File: config.mk
export PLATFORM = ihp-sg13g2
export DESIGN_NAME = cache_hit_stage
export DESIGN_NICKNAME = d
export VERILOG_FILES = /design/src/rtl/cache_pkg.sv /design/src/rtl/cache_victim_select.sv /design/src/rtl/cache_hit_stage.sv
export SDC_FILE = /design/constraint.sdc
export NUM_CORES = 1
export LEC_CHECK = 0
export ABC_AREA = 0
export BUFFER_PORTS_ARGS = -buffer_cell sg13g2_buf_2
export CAP_MARGIN = 20
export CORE_ASPECT_RATIO = 2
export CORE_UTILIZATION = 40
export CTS_CLUSTER_SIZE = 8
export DETAILED_ROUTE_END_ITERATION = 12
export SYNTH_ARGS = -nofsm -noshare
export SYNTH_HDL_FRONTEND = slang
export SYNTH_SLANG_ARGS = --single-unit
File: constraint.sdc
create_clock -name clk -period 1.7 [get_ports clk]
set_clock_uncertainty 0.15 [all_clocks]
set_input_delay 0.085 -clock clk [delete_from_list [all_inputs] [get_ports clk]]
set_output_delay 0.085 -clock clk [all_outputs]
set_load 0.005 [all_outputs]
File: src/rtl/cache_pkg.sv
// Shared constants for the cache lookup pipeline: status-bit layout and
// default geometry used by the hit stage and its victim selector.
package cache_pkg;

  localparam int unsigned VALID_BIT_IDX       = 0;
  localparam int unsigned USE_BIT_IDX         = 1;
  localparam int unsigned STATUS_BITS_PER_WAY = 2;

  localparam int unsigned DEF_NUM_WAYS    = 4;
  localparam int unsigned DEF_TAG_BITS    = 8;
  localparam int unsigned DEF_SET_BITS    = 4;
  localparam int unsigned DEF_OFFSET_BITS = 4;
  localparam int unsigned DEF_CNT_W       = 16;

endpackage

File: src/rtl/cache_victim_select.sv
// Refill-way chooser: lowest invalid way first, otherwise the round-robin
// pointer, which only moves when a fully-valid set actually evicts.
module cache_victim_select
  import cache_pkg::*;
#(
  parameter int unsigned NUM_WAYS = DEF_NUM_WAYS
) (
  input  logic                clk,
  input  logic                rst,
  input  logic [NUM_WAYS-1:0] valid_bits,
  input  logic                advance,
  output logic [NUM_WAYS-1:0] victim_blocks_c,
  output logic                all_valid_c
);

  localparam int unsigned IDX_W = $clog2(NUM_WAYS);

  logic [IDX_W-1:0]    rr_ptr_q;
  logic [NUM_WAYS-1:0] invalid_pick;
  logic                found;

  assign all_valid_c = &valid_bits;

  // Round-robin pointer, wraps after the last way
  always_ff @(posedge clk) begin
    if (rst) begin
      rr_ptr_q <= '0;
    end else if (advance) begin
      if (rr_ptr_q == IDX_W'(NUM_WAYS - 1)) begin
        rr_ptr_q <= '0;
      end else begin
        rr_ptr_q <= rr_ptr_q + IDX_W'(1);
      end
    end
  end

  // One-hot of the lowest-index invalid way
  always_comb begin
    invalid_pick = '0;
    found        = 1'b0;
    for (int unsigned w = 0; w < NUM_WAYS; w++) begin
      if (!valid_bits[w] && !found) begin
        invalid_pick[w] = 1'b1;
        found           = 1'b1;
      end
    end
  end

  // Invalid ways win; a full set falls back to the pointer
  always_comb begin
    victim_blocks_c = invalid_pick;
    if (all_valid_c) begin
      victim_blocks_c = NUM_WAYS'(1) << rr_ptr_q;
    end
  end

endmodule

File: src/rtl/cache_hit_stage.sv
// Single-register tag-compare stage: captures a lookup, reports hit vector,
// lowest hit index, multi-hit error and refill victim, and keeps hit/miss
// statistics counted on the output handshake.
module cache_hit_stage
  import cache_pkg::*;
#(
  parameter int unsigned NUM_WAYS    = DEF_NUM_WAYS,
  parameter int unsigned TAG_BITS    = DEF_TAG_BITS,
  parameter int unsigned SET_BITS    = DEF_SET_BITS,
  parameter int unsigned OFFSET_BITS = DEF_OFFSET_BITS,
  parameter int unsigned CNT_W       = DEF_CNT_W
) (
  input  logic                                    clk,
  input  logic                                    rst,
  input  logic                                    i_valid,
  output logic                                    o_ready,
  input  logic [TAG_BITS-1:0]                     i_tag_bits,
  input  logic [NUM_WAYS*TAG_BITS-1:0]            i_tag_array_tag_data,
  input  logic [STATUS_BITS_PER_WAY*NUM_WAYS-1:0] i_status_array_data,
  input  logic [SET_BITS-1:0]                     i_set_bits,
  input  logic [OFFSET_BITS-1:0]                  i_block_offset_bits,
  input  logic                                    i_ready,
  input  logic                                    i_clear_counts,
  output logic                                    o_valid,
  output logic [NUM_WAYS-1:0]                     o_hit_blocks,
  output logic [$clog2(NUM_WAYS)-1:0]             o_hit_idx,
  output logic                                    o_cache_hit,
  output logic                                    o_multi_hit,
  output logic [NUM_WAYS-1:0]                     o_victim_blocks,
  output logic [TAG_BITS-1:0]                     o_tag_bits,
  output logic [SET_BITS-1:0]                     o_set_bits,
  output logic [OFFSET_BITS-1:0]                  o_block_offset_bits,
  output logic [STATUS_BITS_PER_WAY*NUM_WAYS-1:0] o_status_array_data,
  output logic [CNT_W-1:0]                        o_hit_count,
  output logic [CNT_W-1:0]                        o_miss_count
);

  localparam int unsigned IDX_W = $clog2(NUM_WAYS);
  localparam int unsigned STS_W = STATUS_BITS_PER_WAY * NUM_WAYS;

  logic                         valid_q;
  logic [TAG_BITS-1:0]          tag_q;
  logic [NUM_WAYS*TAG_BITS-1:0] tag_array_q;
  logic [STS_W-1:0]             status_q;
  logic [SET_BITS-1:0]          set_q;
  logic [OFFSET_BITS-1:0]       offset_q;
  logic [CNT_W-1:0]             hit_cnt_q;
  logic [CNT_W-1:0]             miss_cnt_q;

  logic [NUM_WAYS-1:0] way_valid;
  logic [NUM_WAYS-1:0] hit_blocks;
  logic [IDX_W-1:0]    hit_idx;
  logic                hit_found;
  logic                cache_hit;
  logic                capture;
  logic                drain;
  logic                rr_advance;
  logic [NUM_WAYS-1:0] victim_c;
  logic                all_valid_c;

  assign o_ready = ~valid_q | i_ready;
  assign capture = i_valid & o_ready;
  assign drain   = valid_q & i_ready;

  // Stage register: load on accept, empty on drain without a refill
  always_ff @(posedge clk) begin
    if (rst) begin
      valid_q     <= 1'b0;
      tag_q       <= '0;
      tag_array_q <= '0;
      status_q    <= '0;
      set_q       <= '0;
      offset_q    <= '0;
    end else if (capture) begin
      valid_q     <= 1'b1;
      tag_q       <= i_tag_bits;
      tag_array_q <= i_tag_array_tag_data;
      status_q    <= i_status_array_data;
      set_q       <= i_set_bits;
      offset_q    <= i_block_offset_bits;
    end else if (drain) begin
      valid_q     <= 1'b0;
    end
  end

  // Per-way tag compare qualified by the way's valid bit and stage valid
  for (genvar w = 0; w < NUM_WAYS; w++) begin : g_way
    assign way_valid[w]  = status_q[w*STATUS_BITS_PER_WAY + VALID_BIT_IDX];
    assign hit_blocks[w] = valid_q & way_valid[w]
                         & (tag_array_q[w*TAG_BITS +: TAG_BITS] == tag_q);
  end

  // Lowest hitting way index, 0 when nothing hits
  always_comb begin
    hit_idx   = '0;
    hit_found = 1'b0;
    for (int unsigned w = 0; w < NUM_WAYS; w++) begin
      if (hit_blocks[w] && !hit_found) begin
        hit_idx   = IDX_W'(w);
        hit_found = 1'b1;
      end
    end
  end

  assign cache_hit  = |hit_blocks;
  assign rr_advance = drain & ~cache_hit & all_valid_c;

  cache_victim_select #(
    .NUM_WAYS (NUM_WAYS)
  ) u_victim (
    .clk             (clk),
    .rst             (rst),
    .valid_bits      (way_valid),
    .advance         (rr_advance),
    .victim_blocks_c (victim_c),
    .all_valid_c     (all_valid_c)
  );

  // Saturating statistics; clear beats a same-cycle increment
  always_ff @(posedge clk) begin
    if (rst || i_clear_counts) begin
      hit_cnt_q  <= '0;
      miss_cnt_q <= '0;
    end else if (drain) begin
      if (cache_hit) begin
        if (hit_cnt_q != '1) hit_cnt_q <= hit_cnt_q + CNT_W'(1);
      end else begin
        if (miss_cnt_q != '1) miss_cnt_q <= miss_cnt_q + CNT_W'(1);
      end
    end
  end

  assign o_valid             = valid_q;
  assign o_hit_blocks        = hit_blocks;
  assign o_hit_idx           = hit_idx;
  assign o_cache_hit         = cache_hit;
  assign o_multi_hit         = |(hit_blocks & (hit_blocks - NUM_WAYS'(1)));
  assign o_victim_blocks     = (valid_q & ~cache_hit) ? victim_c : '0;
  assign o_tag_bits          = tag_q;
  assign o_set_bits          = set_q;
  assign o_block_offset_bits = offset_q;
  assign o_status_array_data = status_q;
  assign o_hit_count         = hit_cnt_q;
  assign o_miss_count        = miss_cnt_q;

endmodule

==> out/results.txt, run 1 <==
Power per cell area: 413 mW/mm²
CTS Buffer Depth: 2
Area Growth Syn to Fin: 50.0%
Post-synthesis sequential area ratio: 48.9%
Vert. Die Dim: 248 µm
Critical path's top delay family: buffers and inverters
Critical path buffers and inverters: 6
Fillers: 1,162
Core area: 0.0225 mm²
GRT overflow: 0
Hold crit path type: input pin to flop
Failing checks: fanout limit, setup timing
Synthesized area: 0.00911 mm²
Num CTS Buffers: 17
Initial antenna violation count: 0
CP Max Fanout: 7
Syn Inst Count: 566
Data required, critical path: 1.46 ns
Post-DR vias/cell: 5.46
Crit end category: output port
Reg area: 0.00447 mm²
I/O pins: 131
Hold_ws: 0.102 ns
Final worst slack: -0.0308 ns
DRT Metal2 WL: 13,400 µm
Slowest cell delay on critical path: 0.25 ns
RSZ-0062 raised after global routing: true
Root Driver: buf_8
Std-Cell Rows: 56
IO buf count: 130
Routability cong.: 0.571
Peak supply drop: 22,600 µV
Detailed Routing Iterations Pass 1: 4
Clock period minus worst slack: 1.73 ns
Critical path data arrival time: 1.50 ns
HPWL after detailed placement: 17,100 µm
Routed Metal3 length: 8990 µm
Yosys cell types: 34
FF+latch count, synth: 91
Metal4 WL post-DR: 1130 µm
Slew Limit Fails: 0
Die area: 0.0352 mm²
Die Wd: 142 µm
Status: complete, but fails checks
Setup_tns: -0.0714 ns
Mean Syn Cell Area: 16.1 µm²
First-pass GRT wire length: 35,500 µm
FMAX: 0.578 GHz
H-tree depth: 4
CP max-delay cell: dfrbpq_2
Fraction of layout cells with a size suffix above 1: 24.4%
DRC: 0
Initial Util: 40.6%
TritonCTS clock tree: built
CP Cell Sequence: xor2_1 -> nor4_2 -> nand4_1 -> inv_4 -> nor4_2 -> buf_2 -> inv_8 -> buf_16 -> buf_16 -> buf_8
Max-fanout violation count: 1
Slew HR: 91.1%
Tcrit/Tclk final: 102%
Nets: 990
Tot Pwr: 5.65 mW
Number of global-route vias before repair: 5,079
Final hold vios: 0
Yosys warns: 1
ANT nets after route: 0
Max-cap check violation count: 0
Multi-input gate area: 0.00409 mm²
Startpoint Class: flop
Worst-Skew Late Latency: 0.30 ns
Setup-failing EPs final: 3
Clk slew on worst S/H paths: 0.03 ns
Largest net degree at the start of global routing: 17
# diodes: 0
Least-Margin Pin Slew: 0.224 ns
Via count: 5,087
Drt total wl: 23,500 µm
CTS sink count: 91
Tap cell count: 0
GRT Util Overall: 9.07%
WL per Instance: 25.2 µm
Critical path class: flop to output port
Initial DRC count: 376
Leakage power: 656 nW
-- final cells by class --
type,instances,area share (%)
sequential,91,32.7
multi-input combinational,412,29.9
clock buffer,17,5.48
tie,91,4.83
timing repair buffer,301,26.0
clock inverter,5,0.199
inverter,15,0.797
-- synth_stat cells (all sizes together) --
library cell	n	share of area (%)
nor4	8	1.4
a221oi	3	0.48
buf	47	6.8
tiehi	1	0.080
and4	4	0.64
a21oi	89	9.0
nor2	14	1.1
nor3	15	1.5
or3	23	3.2
and2	13	1.3
inv	15	1.1
nand4	18	2.2
nand3b	2	0.28
nand2b	5	0.50
and3	3	0.42
xor2	26	4.1
nor2b	6	0.60
nand3	17	1.7
xnor2	3	0.48
o21ai	25	2.5
dfrbpq	91	49
mux2	3	0.60
a22oi	2	0.24
nand2	128	10
or2	5	0.50
-- sequential cells by signal (all words and copies together), names as in the netlist --
register	flops
o_hit_count	16
o_block_offset_bits	4
tag_array_q	32
u_victim.rr_ptr_q	2
o_status_array_data	8
o_set_bits	4
o_miss_count	16
o_tag_bits	8
o_valid	1
-- cell families after synthesis --
group	count (synthesis)	synth area share [%]
compound gates	119	12.3
mux	3	0.598
xor+xnor	29	4.62
flops	91	48.9
other cells	1	0.0797
simple gates	261	25.6
buf+inv	62	7.95
-- final timing paths --
kind	startpoint	end	slack (ns)	depth (start not counted)
setup / recovery	o_tag_bits[4]	o_cache_hit	-0.03	10
hold / removal	i_ready	o_hit_count[12]	0.10	6
setup reg to reg	o_tag_bits[4]	o_hit_count[4]	0.01	11
hold reg to reg	o_block_offset_bits[0]	o_block_offset_bits[0]	0.15	2
-- through the flow --
step / std cells / cell area (µm²) / setup WS (ns) / utilization, %
floorplan: 656 / 9760 / 0.186 / -
global route: 932 / 13700 / -0.168 / 60.8
finish: 932 / 13700 / -0.0308 / 60.8
global placement: 806 / 10900 / -0.0459 / 48.7
detailed placement: 806 / 10900 / -0.0585 / 48.7
CTS: 919 / 13100 / -0.0391 / 58.5
-- worst register-to-register path, stage delays in order (launching register included) --
cell	delay, ns
dfrbpq_2	0.24
xor2_1	0.14
nor4_2	0.16
nand4_1	0.20
inv_4	0.05
nor4_2	0.05
buf_2	0.11
buf_8	0.10
buf_16	0.08
buf_16	0.07
or3_1	0.14
a21oi_2	0.07
-- layout by cell type, fill, tap and decap left out, types with 3 or more instances in the layout --
master / n
buf_2: 142
or3_1: 23
nor2_1: 11
and2_1: 12
a221oi_1: 3
dlygate4sd3_1: 72
nor4_2: 6
buf_1: 69
xnor2_1: 3
buf_8: 10
o21ai_1: 25
or2_1: 5
dfrbpq_2: 9
nand2b_1: 4
mux2_1: 3
a21oi_2: 16
and3_1: 3
tiehi: 91
nor3_1: 7
inv_1: 15
nand3_1: 17
nor2_2: 3
xor2_1: 26
nor2b_1: 6
a21oi_1: 73
nor3_2: 8
buf_16: 24
nand4_1: 18
dfrbpq_1: 82
and4_1: 4
nand2_1: 127
-- routing by layer --
layer / up-vias / track usage [%] / share of wire (%)
Metal5: - / 0 / 0
Metal4: 0 / 0.552 / 4.8
Metal3: 153 / 12.1 / 38
Metal2: 2293 / 25.0 / 57
Metal1: 2641 / - / -
-- report_power, final --
group | switching [mW] | internal [mW]
sequential | 0.0435 | 2.99
combinational | 0.236 | 0.282
clock | 0.678 | 1.42
total | 0.958 | 4.69
-- repair_timing --
action | CTS | global route
hold endpoints to repair | 62 | 0
setup endpoints to repair | 24 | 38
hold buffers | 72 | 0
gates resized for setup | 24 | 50
pin swaps | 14 | 30
setup buffers | 23 | 16
Note: power is estimated with default switching activity, not from simulation.
==> inputs of run 2 (changes only) <==
--- a/config.mk
+++ b/config.mk
@@ -12,6 +12,7 @@
 export CORE_UTILIZATION = 40
 export CTS_CLUSTER_SIZE = 8
 export DETAILED_ROUTE_END_ITERATION = 12
+export RECOVER_POWER = 100
 export SYNTH_ARGS = -nofsm -noshare
 export SYNTH_HDL_FRONTEND = slang
 export SYNTH_SLANG_ARGS = --single-unit
==> out/results.txt, run 2 (same netlist as run 1, synthesis figures left out) <==
TritonCTS clock tree: built
Tcrit/Tclk final: 102%
FMAX: 0.578 GHz
Via count: 5,061
CTS Buffer Depth: 2
Status: complete, but fails checks
Fraction of layout cells with a size suffix above 1: 18.9%
Max-cap check violation count: 0
Slew Limit Fails: 0
CTS sink count: 91
Initial DRC count: 348
Hold crit path type: input pin to flop
Final worst slack: -0.0312 ns
I/O pins: 131
Final non-filler cell total: 932
Die area: 0.0352 mm²
Initial Util: 40.6%
H-tree depth: 4
Root Driver: buf_8
# diodes: 0
Number of flip-flops under the largest register name: 32
Critical path class: flop to output port
Crit end category: output port
Cell area after layout: 0.0136 mm²
Failing checks: fanout limit, setup timing
Nets: 990
Tap cell count: 0
Clock period minus worst slack: 1.73 ns
ANT nets after route: 0
Largest net degree at the start of global routing: 17
Routability cong.: 0.571
Startpoint Class: flop
CP Max Fanout: 7
Setup-failing EPs final: 3
GRT overflow: 0
Clk slew on worst S/H paths: 0.03 ns
Power per cell area: 416 mW/mm²
GRT Util Overall: 9.07%
Die Wd: 142 µm
DP Area: 0.0109 mm²
Post-Place Cells: 806
Final hold vios: 0
DRC: 0
HPWL after detailed placement: 17,100 µm
Peak supply drop: 22,400 µV
First-pass GRT wire length: 35,500 µm
Setup_tns: -0.0791 ns
Max-fanout violation count: 1
Data required, critical path: 1.46 ns
Core area: 0.0225 mm²
Worst-Skew Late Latency: 0.30 ns
Dpl ws: -0.0585 ns
Least-Margin Pin Slew: 0.223 ns
Most common cell after layout, fill and taps aside: nand2_1
Num CTS Buffers: 17
Vert. Die Dim: 248 µm
Slew HR: 91.1%
IO buf count: 130
Top reg by flops: tag_array_q
Leakage power: 656 nW
Commonest cells after routing, fill and taps aside: nand2_1, buf_1, buf_2
Std-Cell Rows: 56
Critical path data arrival time: 1.50 ns
Detailed Routing Iterations Pass 1: 5
Drt total wl: 23,400 µm
WL per Instance: 25.1 µm
Initial antenna violation count: 0
Number of global-route vias before repair: 5,079
Area Growth Syn to Fin: 48.8%
RSZ-0062 raised after global routing: true
Post-DR vias/cell: 5.43
-- run 2: changes by cell type in the layout (fill, tap and decap cells not counted) --
cell,change
and2_2,-1
buf_2,-48
nand2b_2,-1
and2_1,+1
buf_8,-1
buf_1,+49
nand2b_1,+1
-- run 2: layout make-up --
cell class,instances,area (µm²)
timing repair buffer,301,3450
fill,1180,8900
tie,91,660
clock buffer,17,749
clock inverter,5,27.2
inverter,15,109
multi-input combinational,412,4080
sequential,91,4470
-- run 2: metrics by stage --
stage | total power [mW] | utilization [%] | hold slack (ns)
finish | 5.64 | 60.4 | 0.101
global placement | 3.40 | 48.7 | 0.105
global route | 5.82 | 60.4 | 0.115
floorplan | 3.26 | - | 0.0383
detailed placement | 3.41 | 48.7 | 0.109
CTS | 5.64 | 58.5 | 0.0844
-- run 2: timing repair --
item	CTS	global route
resized for setup	24	50
pin swaps	14	30
hold endpoints to repair	62	0
hold buffers	72	0
setup buffers	23	16
endpoints found under the setup margin	24	38
-- run 2: worst paths after layout --
| check | from | end | slack [ns] | cells after the start |
|---|---|---|---|---|
| hold reg to reg | o_block_offset_bits[0] | o_block_offset_bits[0] | 0.15 | 2 |
| hold / removal | i_ready | o_hit_count[12] | 0.10 | 6 |
| setup / recovery | o_tag_bits[4] | o_cache_hit | -0.03 | 10 |
| setup reg to reg | o_tag_bits[4] | o_hit_count[4] | 0.01 | 11 |
-- run 2: critical path, cell delays in order, from the launching register on --
cell	delay [ns]
dfrbpq_2	0.24
xor2_1	0.14
nor4_2	0.16
nand4_1	0.20
inv_4	0.05
nor4_2	0.05
buf_2	0.11
inv_8	0.04
buf_16	0.08
buf_16	0.06
buf_8	0.06
-- run 2: metal layers --
layer,GRT usage (%),up-vias,wire [µm]
Metal1,-,2640,-
Metal2,25.0,2275,13400
Metal3,12.1,146,8950
Metal4,0.552,0,1090
Metal5,0,-,0
-- run 2: report_power, final --
group / switching, mW / internal, mW
clock network: 0.678 / 1.42
logic: 0.235 / 0.275
registers: 0.0430 / 2.99
==> inputs of run 3 (changes only) <==
--- a/config.mk
+++ b/config.mk
@@ -13,6 +13,7 @@
 export CTS_CLUSTER_SIZE = 8
 export DETAILED_ROUTE_END_ITERATION = 12
 export RECOVER_POWER = 100
+export SKIP_CTS_REPAIR_TIMING = 1
 export SYNTH_ARGS = -nofsm -noshare
 export SYNTH_HDL_FRONTEND = slang
 export SYNTH_SLANG_ARGS = --single-unit
==> out/results.txt, run 3 (same netlist as run 1, synthesis figures left out) <==
Area Growth Syn to Fin: 41.4%
CP Max Fanout: 8
Dpl ws: -0.0585 ns
CP Cell Sequence: xor2_1 -> nor4_2 -> nand4_1 -> inv_4 -> nor4_2 -> buf_8 -> inv_4 -> buf_8 -> buf_8 -> buf_2
Slew Limit Fails: 0
Critical path's top delay family: simple AND/OR/NAND/NOR gates
Endpoint, Worst Hold: o_hit_count[12]
Setup-failing EPs final: 7
CTS Buffer Depth: 2
Peak supply drop: 21,500 µV
R2R depth: 10
IO buf count: 130
Clock period minus worst slack: 1.75 ns
RR Startpoint: o_tag_bits[5]
Worst R2R Setup Slack: -0.02 ns
Largest net degree at the start of global routing: 17
Core area: 0.0225 mm²
Max-fanout violation count: 1
FMAX: 0.570 GHz
Critical path data arrival time: 1.52 ns
Least-Margin Pin Slew: 0.233 ns
Max-cap check violation count: 0
Die area: 0.0352 mm²
Failing checks: fanout limit, setup timing
Fillers: 1,244
TritonCTS clock tree: built
Root Driver: buf_8
Leakage power: 679 nW
RSZ-0062 raised after global routing: true
H-tree depth: 4
Tot Pwr: 5.59 mW
Initial Util: 40.6%
Startpoint Class: flop
ANT nets after route: 0
Worst Hold Depth: 6
Final worst slack: -0.0533 ns
Die Wd: 142 µm
Vert. Die Dim: 248 µm
Final non-filler cell total: 904
Num CTS Buffers: 17
I/O pins: 131
Tcrit/Tclk final: 103%
WL per Instance: 24.3 µm
CP Launch Point: o_tag_bits[5]
Slew HR: 90.7%
Initial antenna violation count: 0
Critical path class: flop to output port
Hold_ws: 0.0892 ns
Std-Cell Rows: 56
Data required, critical path: 1.46 ns
Post-DR vias/cell: 5.40
Initial DRC count: 357
Final hold vios: 0
Most common cell after layout, fill and taps aside: nand2_1
Critical path buffers and inverters: 6
GRT Util Overall: 8.30%
Fraction of layout cells with a size suffix above 1: 17.6%
Number of flip-flops under the largest register name: 32
Routability cong.: 0.571
Slowest cell delay on critical path: 0.24 ns
CTS sink count: 91
First-pass GRT wire length: 32,400 µm
DRT Metal2 WL: 12,600 µm
HPWL after detailed placement: 17,100 µm
Most frequent CP cell: buf_8
# diodes: 0
Metal4 WL post-DR: 723 µm
Commonest cells after routing, fill and taps aside: nand2_1, buf_1, buf_2
Hold crit path type: input pin to flop
Number of global-route vias before repair: 4,722
Detailed Routing Iterations Pass 1: 5
DRC: 0
Tap cell count: 0
GRT overflow: 0
Post-Place Cells: 806
Power per cell area: 434 mW/mm²
Top reg by flops: tag_array_q
Clk slew on worst S/H paths: 0.03 ns
Status: complete, but fails checks
Drt total wl: 22,000 µm
Worst-Skew Late Latency: 0.30 ns
HP Start: i_ready
CP max-delay cell: nand4_1
Crit end category: output port
Nets: 962
Routed Metal3 length: 8730 µm
Reg-to-reg endpoint: o_miss_count[9]
Max layer used: Metal4
Via count: 4,879
[run 3: cell count changes in the layout (fill, tap and decap cells not counted), sizes merged]
| cell | change |
|---|---|
| buf | -19 |
| dlygate4sd3 | -9 |
[run 3: worst max path at each step]
stage	end	cells after the start
after global routing	o_cache_hit	10
after detailed placement	o_miss_count[3]	11
final	o_cache_hit	10
after global placement	o_miss_count[3]	11
after CTS	o_victim_blocks[3]	9
after floorplan	o_hit_count[10]	10
[run 3: cell type report]
| type | count | area, µm² | area share, % |
|---|---|---|---|
| clock buffers | 17 | 749 | 5.82 |
| clock inverters | 5 | 27.2 | 0.211 |
| inverters | 15 | 102 | 0.789 |
| multi-input cells | 412 | 3980 | 30.9 |
| flip-flops and latches | 91 | 4470 | 34.7 |
| tie cells | 91 | 660 | 5.13 |
| repair buffers | 273 | 2880 | 22.4 |
[run 3: layer usage]
layer,global-route usage [%],vias up
Metal4,0.141,0
Metal2,22.3,2177
Metal3,11.8,128
Metal1,-,2574
Metal5,0,-
[run 3: worst min-delay path: cells and delay by family]
| kind | cells | cell delay (ns) |
|---|---|---|
| buf+inv | 1 | 0.07 |
| simple gates | 5 | 0.33 |
[run 3: through the flow]
| step | setup TNS [ns] | utilization (%) | cell area, µm² |
|---|---|---|---|
| 2_1_floorplan | 0 | - | 9760 |
| 3_5_place_dp | -0.291 | 48.7 | 10900 |
| 3_3_place_gp | -0.263 | 48.7 | 10900 |
| 5_1_grt | -2.51 | 57.3 | 12900 |
| 6_report | -0.177 | 57.3 | 12900 |
| 4_1_cts | -1.81 | 52.1 | 11700 |
[run 3: report_power, final]
part / switching [mW] / internal (mW) / total [mW]
Clock: 0.678 / 1.42 / 2.09
Sequential: 0.0436 / 2.99 / 3.04
Combinational: 0.219 / 0.239 / 0.458
Total: 0.940 / 4.65 / 5.59
